## config.mk

```make
export PLATFORM = asap7
export DESIGN_NAME = vector_alu_flat
export DESIGN_NICKNAME = d
export VERILOG_FILES = /design/src/rtl/vector_alu_pkg.sv /design/src/rtl/vector_alu_if.sv /design/src/rtl/alu_lane.sv /design/src/rtl/vector_alu.sv /design/src/flat_wrapper.sv
export SDC_FILE = /design/constraint.sdc
export NUM_CORES = 1
export LEC_CHECK = 0
export BUFFER_PORTS_ARGS = -buffer_cell BUFx2_ASAP7_75t_R
export CORE_MARGIN = 1
export CORE_UTILIZATION = 50
export CORNER = TC
export CTS_CLUSTER_DIAMETER = 50
export CTS_CLUSTER_SIZE = 12
export DETAILED_ROUTE_END_ITERATION = 16
export PLACE_DENSITY = 0.7
export RECOVER_POWER = 25
export SETUP_SLACK_MARGIN = 2.0
export SLEW_MARGIN = 15
export SYNTH_ARGS = -nofsm -noshare
export SYNTH_HDL_FRONTEND = slang
export SYNTH_SLANG_ARGS = --single-unit
```

## constraint.sdc

```tcl
# times in ps, capacitances in fF
create_clock -name clk -period 1210 [get_ports clk]
set_clock_uncertainty 5 [all_clocks]
set_input_delay 181.5 -clock clk [delete_from_list [all_inputs] [get_ports clk]]
set_output_delay 181.5 -clock clk [all_outputs]
set_load 5 [all_outputs]
```

## src/rtl/vector_alu_pkg.sv

```systemverilog
// Shared opcode encoding for the vector ALU and its lanes.
package vector_alu_pkg;

  localparam int ALU_OP_W = 3;

  typedef enum logic [ALU_OP_W-1:0] {
    OP_ZERO = 3'b000,
    OP_XOR  = 3'b001,
    OP_ADD  = 3'b010,
    OP_SUB  = 3'b011,
    OP_MUL  = 3'b100,
    OP_SHR  = 3'b101,
    OP_SHL  = 3'b110,
    OP_INC  = 3'b111
  } alu_op_t;

endpackage

```

## src/rtl/vector_alu_if.sv

```systemverilog
// Valid/ready operand and result bundle between operand fetch and writeback.
interface vector_alu_if
  import vector_alu_pkg::*;
#(
  parameter int dataSize  = 8,
  parameter int laneCount = 4
);
  logic                          in_valid;
  logic                          in_ready;
  logic [ALU_OP_W-1:0]           operation_select;
  logic                          saturate;
  logic [laneCount-1:0]          lane_mask;
  logic [laneCount*dataSize-1:0] operand1;
  logic [laneCount*dataSize-1:0] operand2;
  logic                          out_valid;
  logic                          out_ready;
  logic [laneCount*dataSize-1:0] result;
  logic [laneCount-1:0]          neg_flags;
  logic [laneCount-1:0]          zero_flags;
  logic                          all_zero;

  modport master (
    output in_valid, operation_select, saturate, lane_mask, operand1, operand2, out_ready,
    input  in_ready, out_valid, result, neg_flags, zero_flags, all_zero
  );

  modport slave (
    input  in_valid, operation_select, saturate, lane_mask, operand1, operand2, out_ready,
    output in_ready, out_valid, result, neg_flags, zero_flags, all_zero
  );
endinterface

```

## src/rtl/alu_lane.sv

```systemverilog
// One combinational ALU lane: operation, optional signed saturation, mask passthrough, flags.
module alu_lane
  import vector_alu_pkg::*;
#(
  parameter int dataSize = 8
) (
  input  alu_op_t               op,
  input  logic                  sat,
  input  logic                  en,
  input  logic [dataSize-1:0]   a,
  input  logic [dataSize-1:0]   b,
  output logic [dataSize-1:0]   res,
  output logic                  neg,
  output logic                  zero
);
  localparam int W = dataSize;
  localparam logic [W-1:0]      SHIFT_LIM = W'(W);
  localparam logic signed [W:0] ONE_EXT   = (W+1)'(1);

  // The sign-extended sum carries one guard bit; a disagreement with the top
  // result bit marks signed overflow and the guard bit gives its direction.
  function automatic logic [W-1:0] sat_fit(input logic signed [W:0] s, input logic sat_en);
    if (sat_en && (s[W] != s[W-1]))
      return s[W] ? {1'b1, {(W-1){1'b0}}} : {1'b0, {(W-1){1'b1}}};
    return s[W-1:0];
  endfunction

  logic signed [W:0] a_ext;
  logic signed [W:0] b_ext;
  logic [W-1:0]      op_res;

  always_comb begin
    a_ext  = signed'({a[W-1], a});
    b_ext  = signed'({b[W-1], b});
    op_res = '0;
    case (op)
      OP_ZERO: op_res = '0;
      OP_XOR:  op_res = a ^ b;
      OP_ADD:  op_res = sat_fit(a_ext + b_ext, sat);
      OP_SUB:  op_res = sat_fit(a_ext - b_ext, sat);
      OP_MUL:  op_res = a * b;
      OP_SHR:  op_res = (b >= SHIFT_LIM) ? '0 : (a >> b);
      OP_SHL:  op_res = (b >= SHIFT_LIM) ? '0 : (a << b);
      OP_INC:  op_res = sat_fit(a_ext + ONE_EXT, sat);
      default: op_res = '0;
    endcase
    res  = en ? op_res : a;
    zero = en && (op_res == '0);
    neg  = en && (a[W-1] != op_res[W-1]) && (op_res != '0);
  end
endmodule

```

## src/rtl/vector_alu.sv

```systemverilog
// Two-stage vector ALU: S1 captures the accepted operation, S2 holds lane results and flags.
module vector_alu
  import vector_alu_pkg::*;
#(
  parameter int dataSize  = 8,
  parameter int laneCount = 4
) (
  input  logic        clk,
  input  logic        rst,
  vector_alu_if.slave bus
);
  localparam int VW = laneCount * dataSize;

  logic                 adv;
  logic                 vld_p1_q, vld_p1_d;
  alu_op_t              op_p1_q, op_p1_d;
  logic                 sat_p1_q, sat_p1_d;
  logic [laneCount-1:0] mask_p1_q, mask_p1_d;
  logic [VW-1:0]        op1_p1_q, op1_p1_d;
  logic [VW-1:0]        op2_p1_q, op2_p1_d;

  logic                 vld_p2_q, vld_p2_d;
  logic [VW-1:0]        res_p2_q, res_p2_d;
  logic [laneCount-1:0] neg_p2_q, neg_p2_d;
  logic [laneCount-1:0] zero_p2_q, zero_p2_d;
  logic                 allz_p2_q, allz_p2_d;

  logic [VW-1:0]        lane_res;
  logic [laneCount-1:0] lane_neg;
  logic [laneCount-1:0] lane_zero;
  logic                 lane_allz;

  // ---- S1 -> S2 compute ----
  for (genvar i = 0; i < laneCount; i++) begin : g_lane
    alu_lane #(.dataSize(dataSize)) u_lane (
      .op   (op_p1_q),
      .sat  (sat_p1_q),
      .en   (mask_p1_q[i]),
      .a    (op1_p1_q[i*dataSize +: dataSize]),
      .b    (op2_p1_q[i*dataSize +: dataSize]),
      .res  (lane_res[i*dataSize +: dataSize]),
      .neg  (lane_neg[i]),
      .zero (lane_zero[i])
    );
  end

  // Masked lanes count as "zero" for the AND; an all-masked vector reports 0.
  assign lane_allz = (|mask_p1_q) && (&(lane_zero | ~mask_p1_q));

  assign adv          = !vld_p2_q || bus.out_ready;
  assign bus.in_ready = adv;

  always_comb begin
    vld_p1_d  = vld_p1_q;
    op_p1_d   = op_p1_q;
    sat_p1_d  = sat_p1_q;
    mask_p1_d = mask_p1_q;
    op1_p1_d  = op1_p1_q;
    op2_p1_d  = op2_p1_q;
    vld_p2_d  = vld_p2_q;
    res_p2_d  = res_p2_q;
    neg_p2_d  = neg_p2_q;
    zero_p2_d = zero_p2_q;
    allz_p2_d = allz_p2_q;
    if (adv) begin
      vld_p1_d = bus.in_valid;
      if (bus.in_valid) begin
        op_p1_d   = alu_op_t'(bus.operation_select);
        sat_p1_d  = bus.saturate;
        mask_p1_d = bus.lane_mask;
        op1_p1_d  = bus.operand1;
        op2_p1_d  = bus.operand2;
      end
      vld_p2_d = vld_p1_q;
      if (vld_p1_q) begin
        res_p2_d  = lane_res;
        neg_p2_d  = lane_neg;
        zero_p2_d = lane_zero;
        allz_p2_d = lane_allz;
      end
    end
  end

  // ---- input -> S1 ----
  always_ff @(posedge clk) begin
    op_p1_q   <= op_p1_d;
    sat_p1_q  <= sat_p1_d;
    mask_p1_q <= mask_p1_d;
    op1_p1_q  <= op1_p1_d;
    op2_p1_q  <= op2_p1_d;
  end

  // ---- valids and S2 outputs ----
  always_ff @(posedge clk) begin
    if (rst) begin
      vld_p1_q  <= 1'b0;
      vld_p2_q  <= 1'b0;
      res_p2_q  <= '0;
      neg_p2_q  <= '0;
      zero_p2_q <= '0;
      allz_p2_q <= 1'b0;
    end else begin
      vld_p1_q  <= vld_p1_d;
      vld_p2_q  <= vld_p2_d;
      res_p2_q  <= res_p2_d;
      neg_p2_q  <= neg_p2_d;
      zero_p2_q <= zero_p2_d;
      allz_p2_q <= allz_p2_d;
    end
  end

  assign bus.out_valid  = vld_p2_q;
  assign bus.result     = res_p2_q;
  assign bus.neg_flags  = neg_p2_q;
  assign bus.zero_flags = zero_p2_q;
  assign bus.all_zero   = allz_p2_q;
endmodule

```

## src/flat_wrapper.sv

```systemverilog
// flat-port wrapper written by rule: the top's interface ports become plain ports
module vector_alu_flat import vector_alu_pkg::*;
#(
  parameter int dataSize  = 8,
  parameter int laneCount = 4
)
  (clk, rst, bus_in_valid, bus_operation_select, bus_saturate, bus_lane_mask, bus_operand1, bus_operand2, bus_out_ready, bus_in_ready, bus_out_valid, bus_result, bus_neg_flags, bus_zero_flags, bus_all_zero);
  vector_alu_if #(.dataSize(dataSize), .laneCount(laneCount)) bus_i ();
  input  logic clk;
  input  logic rst;
  input wire logic [$bits(bus_i.in_valid)-1:0] bus_in_valid;
  input wire logic [$bits(bus_i.operation_select)-1:0] bus_operation_select;
  input wire logic [$bits(bus_i.saturate)-1:0] bus_saturate;
  input wire logic [$bits(bus_i.lane_mask)-1:0] bus_lane_mask;
  input wire logic [$bits(bus_i.operand1)-1:0] bus_operand1;
  input wire logic [$bits(bus_i.operand2)-1:0] bus_operand2;
  input wire logic [$bits(bus_i.out_ready)-1:0] bus_out_ready;
  output wire logic [$bits(bus_i.in_ready)-1:0] bus_in_ready;
  output wire logic [$bits(bus_i.out_valid)-1:0] bus_out_valid;
  output wire logic [$bits(bus_i.result)-1:0] bus_result;
  output wire logic [$bits(bus_i.neg_flags)-1:0] bus_neg_flags;
  output wire logic [$bits(bus_i.zero_flags)-1:0] bus_zero_flags;
  output wire logic [$bits(bus_i.all_zero)-1:0] bus_all_zero;
  assign bus_i.in_valid = bus_in_valid;
  assign bus_i.operation_select = bus_operation_select;
  assign bus_i.saturate = bus_saturate;
  assign bus_i.lane_mask = bus_lane_mask;
  assign bus_i.operand1 = bus_operand1;
  assign bus_i.operand2 = bus_operand2;
  assign bus_i.out_ready = bus_out_ready;
  assign bus_in_ready = bus_i.in_ready;
  assign bus_out_valid = bus_i.out_valid;
  assign bus_result = bus_i.result;
  assign bus_neg_flags = bus_i.neg_flags;
  assign bus_zero_flags = bus_i.zero_flags;
  assign bus_all_zero = bus_i.all_zero;
  vector_alu #(.dataSize(dataSize), .laneCount(laneCount)) u_core (.clk(clk), .rst(rst), .bus(bus_i));
endmodule
```

; ---- Word level (Yosys, flattened, before mapping)
; Cells that the tools add are included.
; W data, S select, Z words.
[totals]
out_inout_bits = 43
input_bits = 76
word_cells = 184
reg_bits = 115
[classes]
n_reduce_logical = 40
n_mux = 76
addsub = 12
mul = 4
n_bitwise = 6
shifts = 8
order_cmp = 4
eq_ne = 23
[op_table]
columns = cell, count
row1 = $mux W8, 48
row2 = $pmux W8 S8, 4
row3 = $add A8 B2 Y9 const B, 4
row4 = $add A8 B8 Y9, 4
row5 = $sub A8 B8 Y9, 4
row6 = $ge A8 B4 Y1 const B, 4
row7 = $logic_not A8 Y1, 4
row8 = $mul A8 B8 Y8, 4
row9 = $reduce_bool A8 Y1, 4
row10 = $shl A8 B8 Y8, 4
row11 = $shr A8 B8 Y8, 4
row12 = $xor A8 B8 Y8, 4
row13 = $logic_and A1 B1 Y1, 25
row14 = $mux W1, 24
row15 = $ne A1 B1 Y1, 16
row16 = $eq A3 B3 Y1 const B, 4
row17 = $eq A3 B2 Y1 const B, 2
row18 = $not A4 Y4, 1
row19 = $or A4 B4 Y4, 1
row20 = $reduce_and A2 Y1, 2
row21 = $reduce_and A4 Y1, 1
row22 = $reduce_or A4 Y1, 1
row23 = $eq A3 B1 Y1 const B, 1
row24 = $logic_not A3 Y1, 1
row25 = 2 further kinds, 2

; ---- Depth between registers and ports, before layout
; Gate-level depths: netlist of the first run.
[depth]
ltp_word = 12
depth_mapped = 23
mapped_depth_nobuf = 20

; ---- Modules after synthesis
; Synthesis of the first run repeated with hierarchy kept, for this count alone.
[unflattened]
cells_unflattened = 2147
area_unflattened_um2 = 242.218
[modules_own_cells]
columns = mod, seq_area_each_um2, area_per_inst_um2, cells_each, n_inst
row1 = vector_alu, 33.534, 65.872, 501, 1
row2 = alu_lane at u_core.g_lane[1].u_lane, 0.000, 44.688, 419, 1
row3 = alu_lane at u_core.g_lane[2].u_lane, 0.000, 44.440, 410, 1
row4 = alu_lane at u_core.g_lane[0].u_lane, 0.000, 43.784, 405, 1
row5 = alu_lane at u_core.g_lane[3].u_lane, 0.000, 43.434, 412, 1

; ---- Least setup slack after synthesis of the first run
; Ideal clock, no wire load.
[synth_path]
path_kind = register to register
from = reg u_core.op2_p1_q[10]
to = reg u_core.zero_p2_q[1], in the netlist u_core.bus.zero_flags[1]
slack_ps = 419.9
synth_period_minus_slack_ps = 790.1
n_path_buf = 2
setup_time_ps = 20.4
arrival_ps = 764.7
stages_incl_launch_ff = 19
required_time_ps = 1184.6
cell_sequence = DFFHQNx1 -> BUFx2 -> BUFx2 -> OR4x1 -> INVx1 -> FAx1 -> XOR2x2 -> FAx1 -> INVx1 -> OAI21x1 -> FAx1 -> AO32x1 -> OR5x1 -> OR4x1 -> OR4x1 -> OR5x1 -> OR4x1 -> OA21x2 -> NOR2x2
[synth_between]
elab_chain_cells = 9
elab_cells_between_ends = 26
classes_between = add/sub: 2 / mul: 1 / order compare: 1 / eq/ne: 2 / shift: 2 / mux: 13 / bitwise: 1 / reduce/logical: 4
[synth_lines]
columns = item, line
row1 = start: declaration, vector_alu.sv:20  ; logic [VW-1:0] op2_p1_q, op2_p1_d;
row2 = start signal: assignment, vector_alu.sv:90  ; op2_p1_q <= op2_p1_d;
row3 = "parallel branches: the longest is 6 deep, another holds $mul A8 B8 Y8", -
row4 = $pmux W8 S8 (*), alu_lane.sv:36  ; case (op)
row5 = $logic_not A8 Y1 (*), alu_lane.sv:48  ; zero = en && (op_res == '0);
row6 = $logic_and A1 B1 Y1 (*), alu_lane.sv:48
row7 = end signal: assignment, vector_alu.sv:107  ; zero_p2_q <= zero_p2_d;
row8 = end: declaration, vector_alu.sv:25  ; logic [laneCount-1:0] zero_p2_q, zero_p2_d;
; Every way passes the cells marked *. The select of a mux whose other input is x is not followed.
; A chain may end at the register's enable or synchronous reset.

; ---- Worst setup path in the final report of the first run
; Same ends and word-level chain as after synthesis.

==> results of run 1 <==
[cells in the final DEF (no fill, tap or decap), drive strengths merged, types with 20 or more instances in the layout]
cell and n:
OR4 47, BUF 157, NOR2 226, NAND2 108, AND3 57, AO221 39
DFFHQN 115, AND4 50, FA 83, OR2 65, OA211 101, AND2 108
XOR2 56, AOI211 26, XNOR2 121, MAJ 23, AO21 182, OR3 63
OA21 50, INV 208, AOI21 20, AO22 20
[routing by layer]
metal,track usage (%),vias up
M1,-,6953
M2,29.4,10300
M3,25.8,1569
M4,3.99,145
M5,2.42,4
M6,0,0
M7,0.0595,-
[state kept, by name, summed over array words and instances (netlist names)]
register               cells
u_core.bus.result         32
u_core.vld_p1_q            1
u_core.sat_p1_q            1
u_core.op_p1_q             3
u_core.bus.neg_flags       4
u_core.mask_p1_q           4
u_core.bus.zero_flags      4
u_core.bus.out_valid       1
u_core.bus.all_zero        1
u_core.op1_p1_q           32
u_core.op2_p1_q           32
[cells by family after synthesis]
family | Yosys count
AOI/OAI and AO/OA | 526
and+or+nand+nor | 772
buffers and inverters | 386
xor gates and xnor gates | 177
adders and majority gates | 106
DFF | 115
[path summary, 6_finish.rpt]
kind,from,end,slack (ps),depth (start not counted)
max,u_core.op2_p1_q[10],u_core.bus.zero_flags[1],294,18
min,u_core.bus.result[18],u_core.bus.result[18],54,1
max reg2reg,u_core.op2_p1_q[10],u_core.bus.zero_flags[1],294,18
min reg2reg,u_core.bus.result[18],u_core.bus.result[18],54,1
[power by group through the flow]
stage	combinational [mW]	sequential [mW]	clock (mW)
2_1_floorplan	0.427	0.139	0
3_3_place_gp	0.432	0.173	0
3_5_place_dp	0.435	0.174	0
4_1_cts	0.437	0.171	0.191
5_1_grt	0.457	0.173	0.195
6_report	0.441	0.171	0.189
[stage by stage]
step	std cells	worst slack [ps]	area (µm²)	util (%)
after floorplan	2082	420	237	-
after global placement	2189	331	238	50.7
after detailed placement	2189	307	238	50.7
after CTS	2221	304	245	52.3
after global routing	2221	272	245	52.3
final	2221	294	245	52.3
[cell type report]
cell class                 count  area share [%]
timing repair buffer         132            4.00
tap                          160            1.90
sequential                   115            13.7
clock inverter                 7           0.262
multi-input combinational   1581            73.6
inverter                     201            3.64
clock buffer                  25            2.89
==> impl_metrics.toml, run 1 <==
[status]
status = "finished with violations"
violations = "capacitance limit, slew limit"

[final_layout]
area_growth_pct = 3.42
n_fill_cell = 2464
nets = 2207
diodes = 0
seqCellArea_um2 = 33.5
layout-drive-gt1-share_pct = 35.1
multi_input_area_um2 = 181

[place]
hpwl_um = 4410
gp_congestion = 0.645
io_buffers = 118

[setup_path]
worstPathRequired_ps = 1268
cpPeakStageDelay_ps = 129
cp_cell_sequence = "INVx1, NAND2x1, AOI221x1, OR4x1, MAJx2, MAJx2, INVx1, FAx1, XOR2x2, OA211x2, AND3x1, OR5x1, OR4x1, OR4x1, OR5x1, OR4x1, OA21x2, NOR2x2"
cp.arrival_ps = 974
slowest_stage = "FAx1"
start_kind = "flop"
cp_common_cell = "OR4x1"
critPathBufInv = 2
endpoint_kind = "flop"
crit_fanout = 21
crit_type = "flop to flop"
crit_family = "simple AND/OR/NAND/NOR gates"

[synthesis]
synthTopCellsByCount = "225 x NOR2x1, 192 x INVx1, 182 x AO21x1, 155 x BUFx2, 119 x XNOR2x2"
yosysTopAreaCell = "DFFHQNx1"
synthSimpleGateAreaFrac_pct = 30.0
synthAdderAreaFrac_pct = 8.42
synthesis.instances = 2082
netlist_area_um2 = 237
syn_avg_cell_area_um2 = 0.114
ys_types = 48
synth-xor-area-share_pct = 12.0
yosys-top-cells-area = "DFFHQNx1 14%, NOR2x1 8.3%, XNOR2x2 8.0%, FAx1 7.1%, AO21x1 6.7%"
synth_compound_area_share_pct = 25.8
ys_seq_area_share_pct = 14.1
ys_warn_count = 1
synth_most_common_cell = "NOR2x1"
yosys.area.top_type_share_pct = 14.1
synth_flop_cell = "DFFHQNx1"
syn_nets = 2241
synth_seq_cells = 115
synthArstFlopShare_pct = 0
synth_comb_area_leader = "simple AND/OR/NAND/NOR gates"

[floorplan]
ios = 119
rows = 80
die_w_um = 23.8
core_um2 = 469
start_util_pct = 50.6
fp.dieH_um = 23.8
die-area_um2 = 565

[power_and_ir_drop]
leakage_nw = 201
p_sw_share_pct = 40.0
clkPwrFrac_pct = 23.5
irDropWorstVdd_mv = 1.90
power_mw = 0.801
power.internal_mw = 0.480
p_seq_share_pct = 21.4
pwr-share-comb_pct = 55.0
p_sw_mw = 0.321
power_density_nw_per_um2 = 3270

[sta]
fin_setup_tns_ps = 0
hold_viol_final = 0
max_freq_mhz = 1090
setup_viol = 0
fin_crit_ps = 916
max_slew_margin_pct = -113
hold-worst-slack_ps = 53.7
rsz0062_at_grt = "false"
period_share_pct = 75.7
worstMarginPinSlew_ps = 682
slew_viol_final = 146

[route]
drtAntennaViolNets = 0
drt_pass1_iterations = 4
route.m4.wl_um = 776
vias = 19000
route.detailed.drc = 0
wl_m2_um = 2110
drt_iter0_markers = 769
wl_per_cell_um = 2.71
drt_wl_total_um = 6010
wl_m3_um = 2980
vias_per_cell = 8.55

[hold_path]
min_path_type = "flop to flop"

[cts]
cts_tree = "built"
ctsHoldBuffers = 0
path_clk_slew_ps = 12
h-tree-depth = 4
clk_latency_ps = 85
post_cts_resized = 0
clkSinkCount = 115
tritoncts.num_buffers = 17
clock-root-buffer = "BUFx8"
cts_setup_buffers = 0
clk_path_buf_depth = 2

[global_routing]
grt_pass1_vias = 16800
grt_max_degree = 146
grt_pass1_wl_um = 9120
grt_usage_pct = 12.7
grt.overflow.total = 0

[flow_run]
maxCapViolCount = 1
Note: power is estimated with default switching activity, not from simulation.
==> run 2, diff against run 1 <==
Clock period 1210 ps to 883 ps, I/O delays scaled along.
==> run 2 against run 1 <==
Compared with the run above: the flow finishes with violations (slew limit); critical path depth fell by 2; worst setup slack got worse by 230 ps; first-iteration DRC count fell by 17%; clock power grew 34%; worst hold slack gained 0.12 ps; count of clock-buffer cells in the layout is 4 lower; wire length grew 0.70%; sequential share of layout area is 0.21 points lower; final area up 1.5%; register-to-register slack lost 230 ps; via count increased by 1.7%.
==> impl_metrics.toml, run 2 (synthesis results as in run 1) <==
[cts]
path_clk_slew_ps = 12
ctsHoldBuffers = 0
clk_path_buf_depth = 2
clk_latency_ps = 84
clkSinkCount = 115
post_cts_resized = 0
tritoncts.num_buffers = 17
h-tree-depth = 4
cts_setup_buffers = 0
cts_tree = "built"
clock-root-buffer = "BUFx8"

[global_routing]
grt_pass1_vias = 17400
grt_pass1_wl_um = 9250
grt_usage_pct = 12.8
grt_max_degree = 67
grt.overflow.total = 0

[floorplan]
core_um2 = 469
ios = 119
fp.dieH_um = 23.8
rows = 80
die-area_um2 = 565
start_util_pct = 50.6
die_w_um = 23.8

[power_and_ir_drop]
leakage_nw = 206
p_seq_share_pct = 19.3
p_sw_share_pct = 40.5
power.internal_mw = 0.653
power_density_nw_per_um2 = 4410
p_sw_mw = 0.444
pwr-share-comb_pct = 57.5
irDropWorstVdd_mv = 2.43
clkPwrFrac_pct = 23.2

[final_layout]
area_growth_pct = 5.00
layout-drive-gt1-share_pct = 36.4
nets = 2249
stdcell_area_um2 = 249
layout_commonest_cell = "NOR2x1"
layout_common_cells = "225 x NOR2x1, 192 x INVx1, 182 x AO21x1"
diodes = 0

[route]
drtAntennaViolNets = 0
vias_per_cell = 8.54
route.detailed.drc = 0
drt_wl_total_um = 6060
drt_pass1_iterations = 4
drt_iter0_markers = 638
wl_per_cell_um = 2.68
vias = 19300

[setup_path]
crit_fanout = 12
endpoint_kind = "flop"
reg2reg_to = "u_core.bus.all_zero"
crit_path_end = "u_core.bus.all_zero"
cp.arrival_ps = 884
reg2reg_from = "u_core.op2_p1_q[10]"
r2r_slack_ps = 59
cp-startpoint = "u_core.op2_p1_q[10]"
start_kind = "flop"
ff2ff_path_depth = 16
worstPathRequired_ps = 943
crit_type = "flop to flop"

[sta]
fin_crit_ps = 824
period_share_pct = 93.3
slew_viol_final = 61
setup_viol = 0
worstMarginPinSlew_ps = 374
max_freq_mhz = 1210
hold_viol_final = 0
fin_setup_tns_ps = 0
max_slew_margin_pct = -16.8
rsz0062_at_grt = "false"

[status]
violations = "slew limit"
status = "finished with violations"

[place]
place_area_um2 = 241
gp_congestion = 0.624
io_buffers = 118
hpwl_um = 4510

[flow_run]
maxCapViolCount = 0

[hold_path]
min_path_type = "flop to flop"
min_from = "u_core.bus.result[27]"
## run 2: cell types whose count changed in the layout (fill, tap and decap cells not counted), sizes merged
cell,change
BUF,+38
CKINVDC,+1
INV,+3
## run 2: metal layers
metal	global-route usage, %	routed length (µm)	vias up
M7	0	0	-
M6	0	0	0
M5	2.99	180	0
M4	3.60	781	174
M3	25.7	2940	1657
M2	30.0	2150	10500
M1	-	-	7038
## run 2: final cells by class
class                   count  area, µm²
multi-input cells        1581        181
well taps                 160       4.67
clock inverters            11       1.25
fillers                  2451        220
inverters                 201       8.94
repair buffers            174       13.5
flip-flops and latches    115       33.5
clock buffers              21       6.50
## run 2: stage by stage
stage	hold WS [ps]	worst slack [ps]	power (mW)	utilization (%)	instances
4_1_cts	54.4	51.5	1.10	53.1	2263
6_report	53.8	59.1	1.10	53.1	2263
3_5_place_dp	53.4	57.9	0.842	51.5	2231
2_1_floorplan	51.4	92.9	0.777	-	2082
3_3_place_gp	53.6	78.8	0.837	51.5	2231
5_1_grt	56.1	28.2	1.13	53.1	2263
## run 2: power groups by stage
stage	combinational, mW	sequential (mW)	clock, mW
2_1_floorplan	0.585	0.191	0
3_3_place_gp	0.621	0.215	0
3_5_place_dp	0.626	0.216	0
4_1_cts	0.627	0.212	0.257
5_1_grt	0.655	0.214	0.263
6_report	0.631	0.212	0.254
## run 2: critical path, cell delays in order (launching register included)
cell and delay (ps):
DFFHQNx1 92, OR4x1 50, INVx1 15, FAx1 70
XOR2x2 48, FAx1 111, INVx1 40, OAI21x1 23
FAx1 53, AO32x1 39, OR5x1 47, OR4x1 42
OR4x1 37, OR5x1 57, OA21x2 34, NOR3x1 12
AO33x2 29
## run 2: worst min path at each step
stage	to	slack, ps	cells after the start
after floorplan	u_core.bus.result[17]	51	1
after global placement	u_core.bus.result[23]	54	1
after detailed placement	u_core.bus.result[29]	53	1
after CTS	u_core.bus.result[29]	54	1
after global routing	u_core.bus.result[27]	56	1
final	u_core.bus.result[27]	54	1
==> run 3, diff against run 2 <==
Settings changed: SYNTH_HIERARCHICAL set to 1, SYNTH_MINIMUM_KEEP_SIZE set to 0.
==> run 3 against run 2 <==
Compared with the run above: the flow still finishes with violations (slew limit); clock power down 6%; critical path type unchanged; synthesized area up 2.1%; combinational power up 14%; critical path depth up 7; count of clock-buffer cells in the layout up 5; via count down 0.28%; sequential share of layout area down 0.12 points; critical endpoint is now u_core/bus.neg_flags[0]; sequential power down 13%; worst setup slack better by 9.0 ps; largest power group unchanged; global-route usage down 0.82 points.
==> impl_metrics.toml, run 3 <==
[status]
status = "finished with violations"
violations = "slew limit"

[setup_path]
r2r_slack_ps = 68
crit_fanout = 6
start_kind = "flop"
cp.arrival_ps = 880
endpoint_kind = "flop"
cpPeakStageDelay_ps = 115
ff2ff_path_depth = 23
critPathBufInv = 4
worstPathRequired_ps = 948
cp_common_cell = "MAJx2"
cp_cell_sequence = "INVx1, INVx1, NAND2x1, INVx1, MAJx2, MAJx2, MAJx2, MAJx2, MAJx2, MAJx2, FAx1, INVx1, NAND2x1, AO32x1, AO221x1, AOI211x1, OA211x2, NAND2x1, OR3x2, OA211x2, OA21x2, OR3x1, OA211x2"
crit_type = "flop to flop"
slowest_stage = "FAx1"
crit_family = "adder cells"
reg2reg_from = "u_core/op1_p1_q[0]"
reg2reg_to = "u_core/bus.neg_flags[0]"

[synthesis]
syn_avg_cell_area_um2 = 0.113
ys_types = 55
yosys.area.top_type_share_pct = 13.8
synth_flop_cell = "DFFHQNx1"
ys_seq_area_share_pct = 13.8
yosys-top-cells-area = "DFFHQNx1 14%, XNOR2x2 8.4%, FAx1 7.4%, AND2x2 5.6%, AO21x1 5.3%"
netlist_area_um2 = 242
synth_most_common_cell = "INVx1"
syn_nets = 2311
yosysTopAreaCell = "DFFHQNx1"
synthTopCellsByCount = "267 x INVx1, 156 x AND2x2, 147 x AO21x1, 127 x XNOR2x2, 117 x NOR2x1"
synth_seq_cells = 115
synthesis.instances = 2147
ys_warn_count = 37
synthArstFlopShare_pct = 0

[sta]
hold_viol_final = 0
rsz0062_at_grt = "false"
worstMarginPinSlew_ps = 354
period_share_pct = 92.3
max_freq_mhz = 1230
fin_setup_tns_ps = 0
max_slew_margin_pct = -10.8
fin_crit_ps = 815
slew_viol_final = 51
setup_viol = 0

[cts]
clock-root-buffer = "BUFx8"
path_clk_slew_ps = 12
clk_latency_ps = 84
cts_tree = "built"
cts_setup_buffers = 0
ctsHoldBuffers = 0
h-tree-depth = 4
post_cts_resized = 0
clk_path_buf_depth = 2
tritoncts.num_buffers = 17
clkSinkCount = 115

[route]
wl_per_cell_um = 2.50
drt_iter0_markers = 508
vias_per_cell = 8.24
route.detailed.drc = 0
drtAntennaViolNets = 0
drt_wl_total_um = 5840
vias = 19300
drt_pass1_iterations = 4

[final_layout]
multi_input_area_um2 = 182
diodes = 0
layout-drive-gt1-share_pct = 41.4
area_growth_pct = 3.74
layout_commonest_cell = "INVx1"
seqCellArea_um2 = 33.5
nets = 2328
n_fill_cell = 2447
layout_common_cells = "266 x INVx1, 156 x AND2x2, 147 x AO21x1"
final_core_util_pct = 52.3

[floorplan]
start_util_pct = 50.4
fp.dieH_um = 24.0
die-area_um2 = 576
ios = 119
rows = 81
core_um2 = 481
die_w_um = 24.0

[flow_run]
maxCapViolCount = 0

[place]
io_buffers = 118
gp_congestion = 0.653
hpwl_um = 4450

[global_routing]
grt.overflow.total = 0
grt_pass1_vias = 17200
grt_usage_pct = 12.0
grt_max_degree = 120
grt_pass1_wl_um = 8980

[power_and_ir_drop]
power_density_nw_per_um2 = 4560
leakage_nw = 209
irDropWorstVdd_mv = 2.77

[hold_path]
min_path_type = "flop to flop"
hold_depth = 3
min_from = "u_core/bus.all_zero"
whs_endpoint = "u_core/bus.all_zero"
-- run 3: report_power, final --
group          leakage (nW)  switching, mW  internal, mW
sequential             26.2        0.00976         0.175
clock                  10.8         0.0797         0.159
combinational           172          0.367         0.354
total                   209          0.457         0.689
-- run 3: kinds of logic (layout without fill, tap and decap cells) --
| family | Yosys count | after routing | share of synthesized area, % |
|---|---|---|---|
| AND/OR/NAND/NOR | 751 | 751 | 28.6 |
| AO/OA/AOI/OAI | 556 | 556 | 25.6 |
| buffers and inverters | 429 | 459 | 11.1 |
| XOR/XNOR | 174 | 174 | 11.6 |
| adder cells (fa/ha/maj) | 122 | 122 | 9.26 |
| flip-flops | 115 | 115 | 13.8 |
-- run 3: area by class of cell --
cell class,instances,share of cell area [%]
repair buffers,155,4.80
clock buffers,26,2.66
inverters,272,4.77
clock inverters,6,0.186
well taps,162,1.88
flip-flops and latches,115,13.3
multi-input cells,1603,72.4
-- run 3: worst max path at each step --
stage | endpoint | from | depth (start not counted)
finish | u_core/bus.neg_flags[0] | u_core/op1_p1_q[0] | 23
global route | u_core/bus.neg_flags[0] | u_core/op1_p1_q[0] | 23
CTS | u_core/bus.neg_flags[0] | u_core/op1_p1_q[0] | 23
detailed placement | u_core/bus.neg_flags[0] | u_core/op1_p1_q[0] | 23
global placement | u_core/bus.neg_flags[0] | u_core/op1_p1_q[0] | 23
floorplan | u_core/bus.neg_flags[0] | u_core/op1_p1_q[1] | 23
-- run 3: per-layer routing --
layer / vias to the layer above / wire length [µm] / GRT usage, %
M1: 7152 / - / -
M2: 10400 / 2030 / 27.1
M3: 1544 / 2930 / 24.8
M4: 154 / 750 / 3.83
M5: 0 / 128 / 2.33
M6: 0 / 0 / 0
M7: - / 0 / 0
-- run 3: stage by stage --
| step | std cells | cell area (µm²) | total power [mW] | hold WS [ps] | setup WS [ps] |
|---|---|---|---|---|---|
| floorplan | 2147 | 242 | 0.842 | 64.1 | 113 |
| global placement | 2305 | 244 | 0.898 | 57.9 | 106 |
| detailed placement | 2307 | 244 | 0.904 | 58.7 | 87.9 |
| CTS | 2339 | 251 | 1.14 | 57.9 | 76.3 |
| global route | 2339 | 251 | 1.18 | 60.0 | 43.3 |
| finish | 2339 | 251 | 1.15 | 59.5 | 68.0 |
-- run 3: worst register-to-register path, stage delays in order (launching register included) --
cell	delay, ps
DFFHQNx1	55
INVx1	17
INVx1	25
NAND2x1	31
INVx1	15
MAJx2	29
MAJx2	32
MAJx2	30
MAJx2	29
MAJx2	29
MAJx2	30
FAx1	115
INVx1	46
NAND2x1	26
AO32x1	41
AO221x1	33
AOI211x1	14
OA211x2	32
NAND2x1	10
OR3x2	38
OA211x2	32
OA21x2	24
OR3x1	27
OA211x2	36
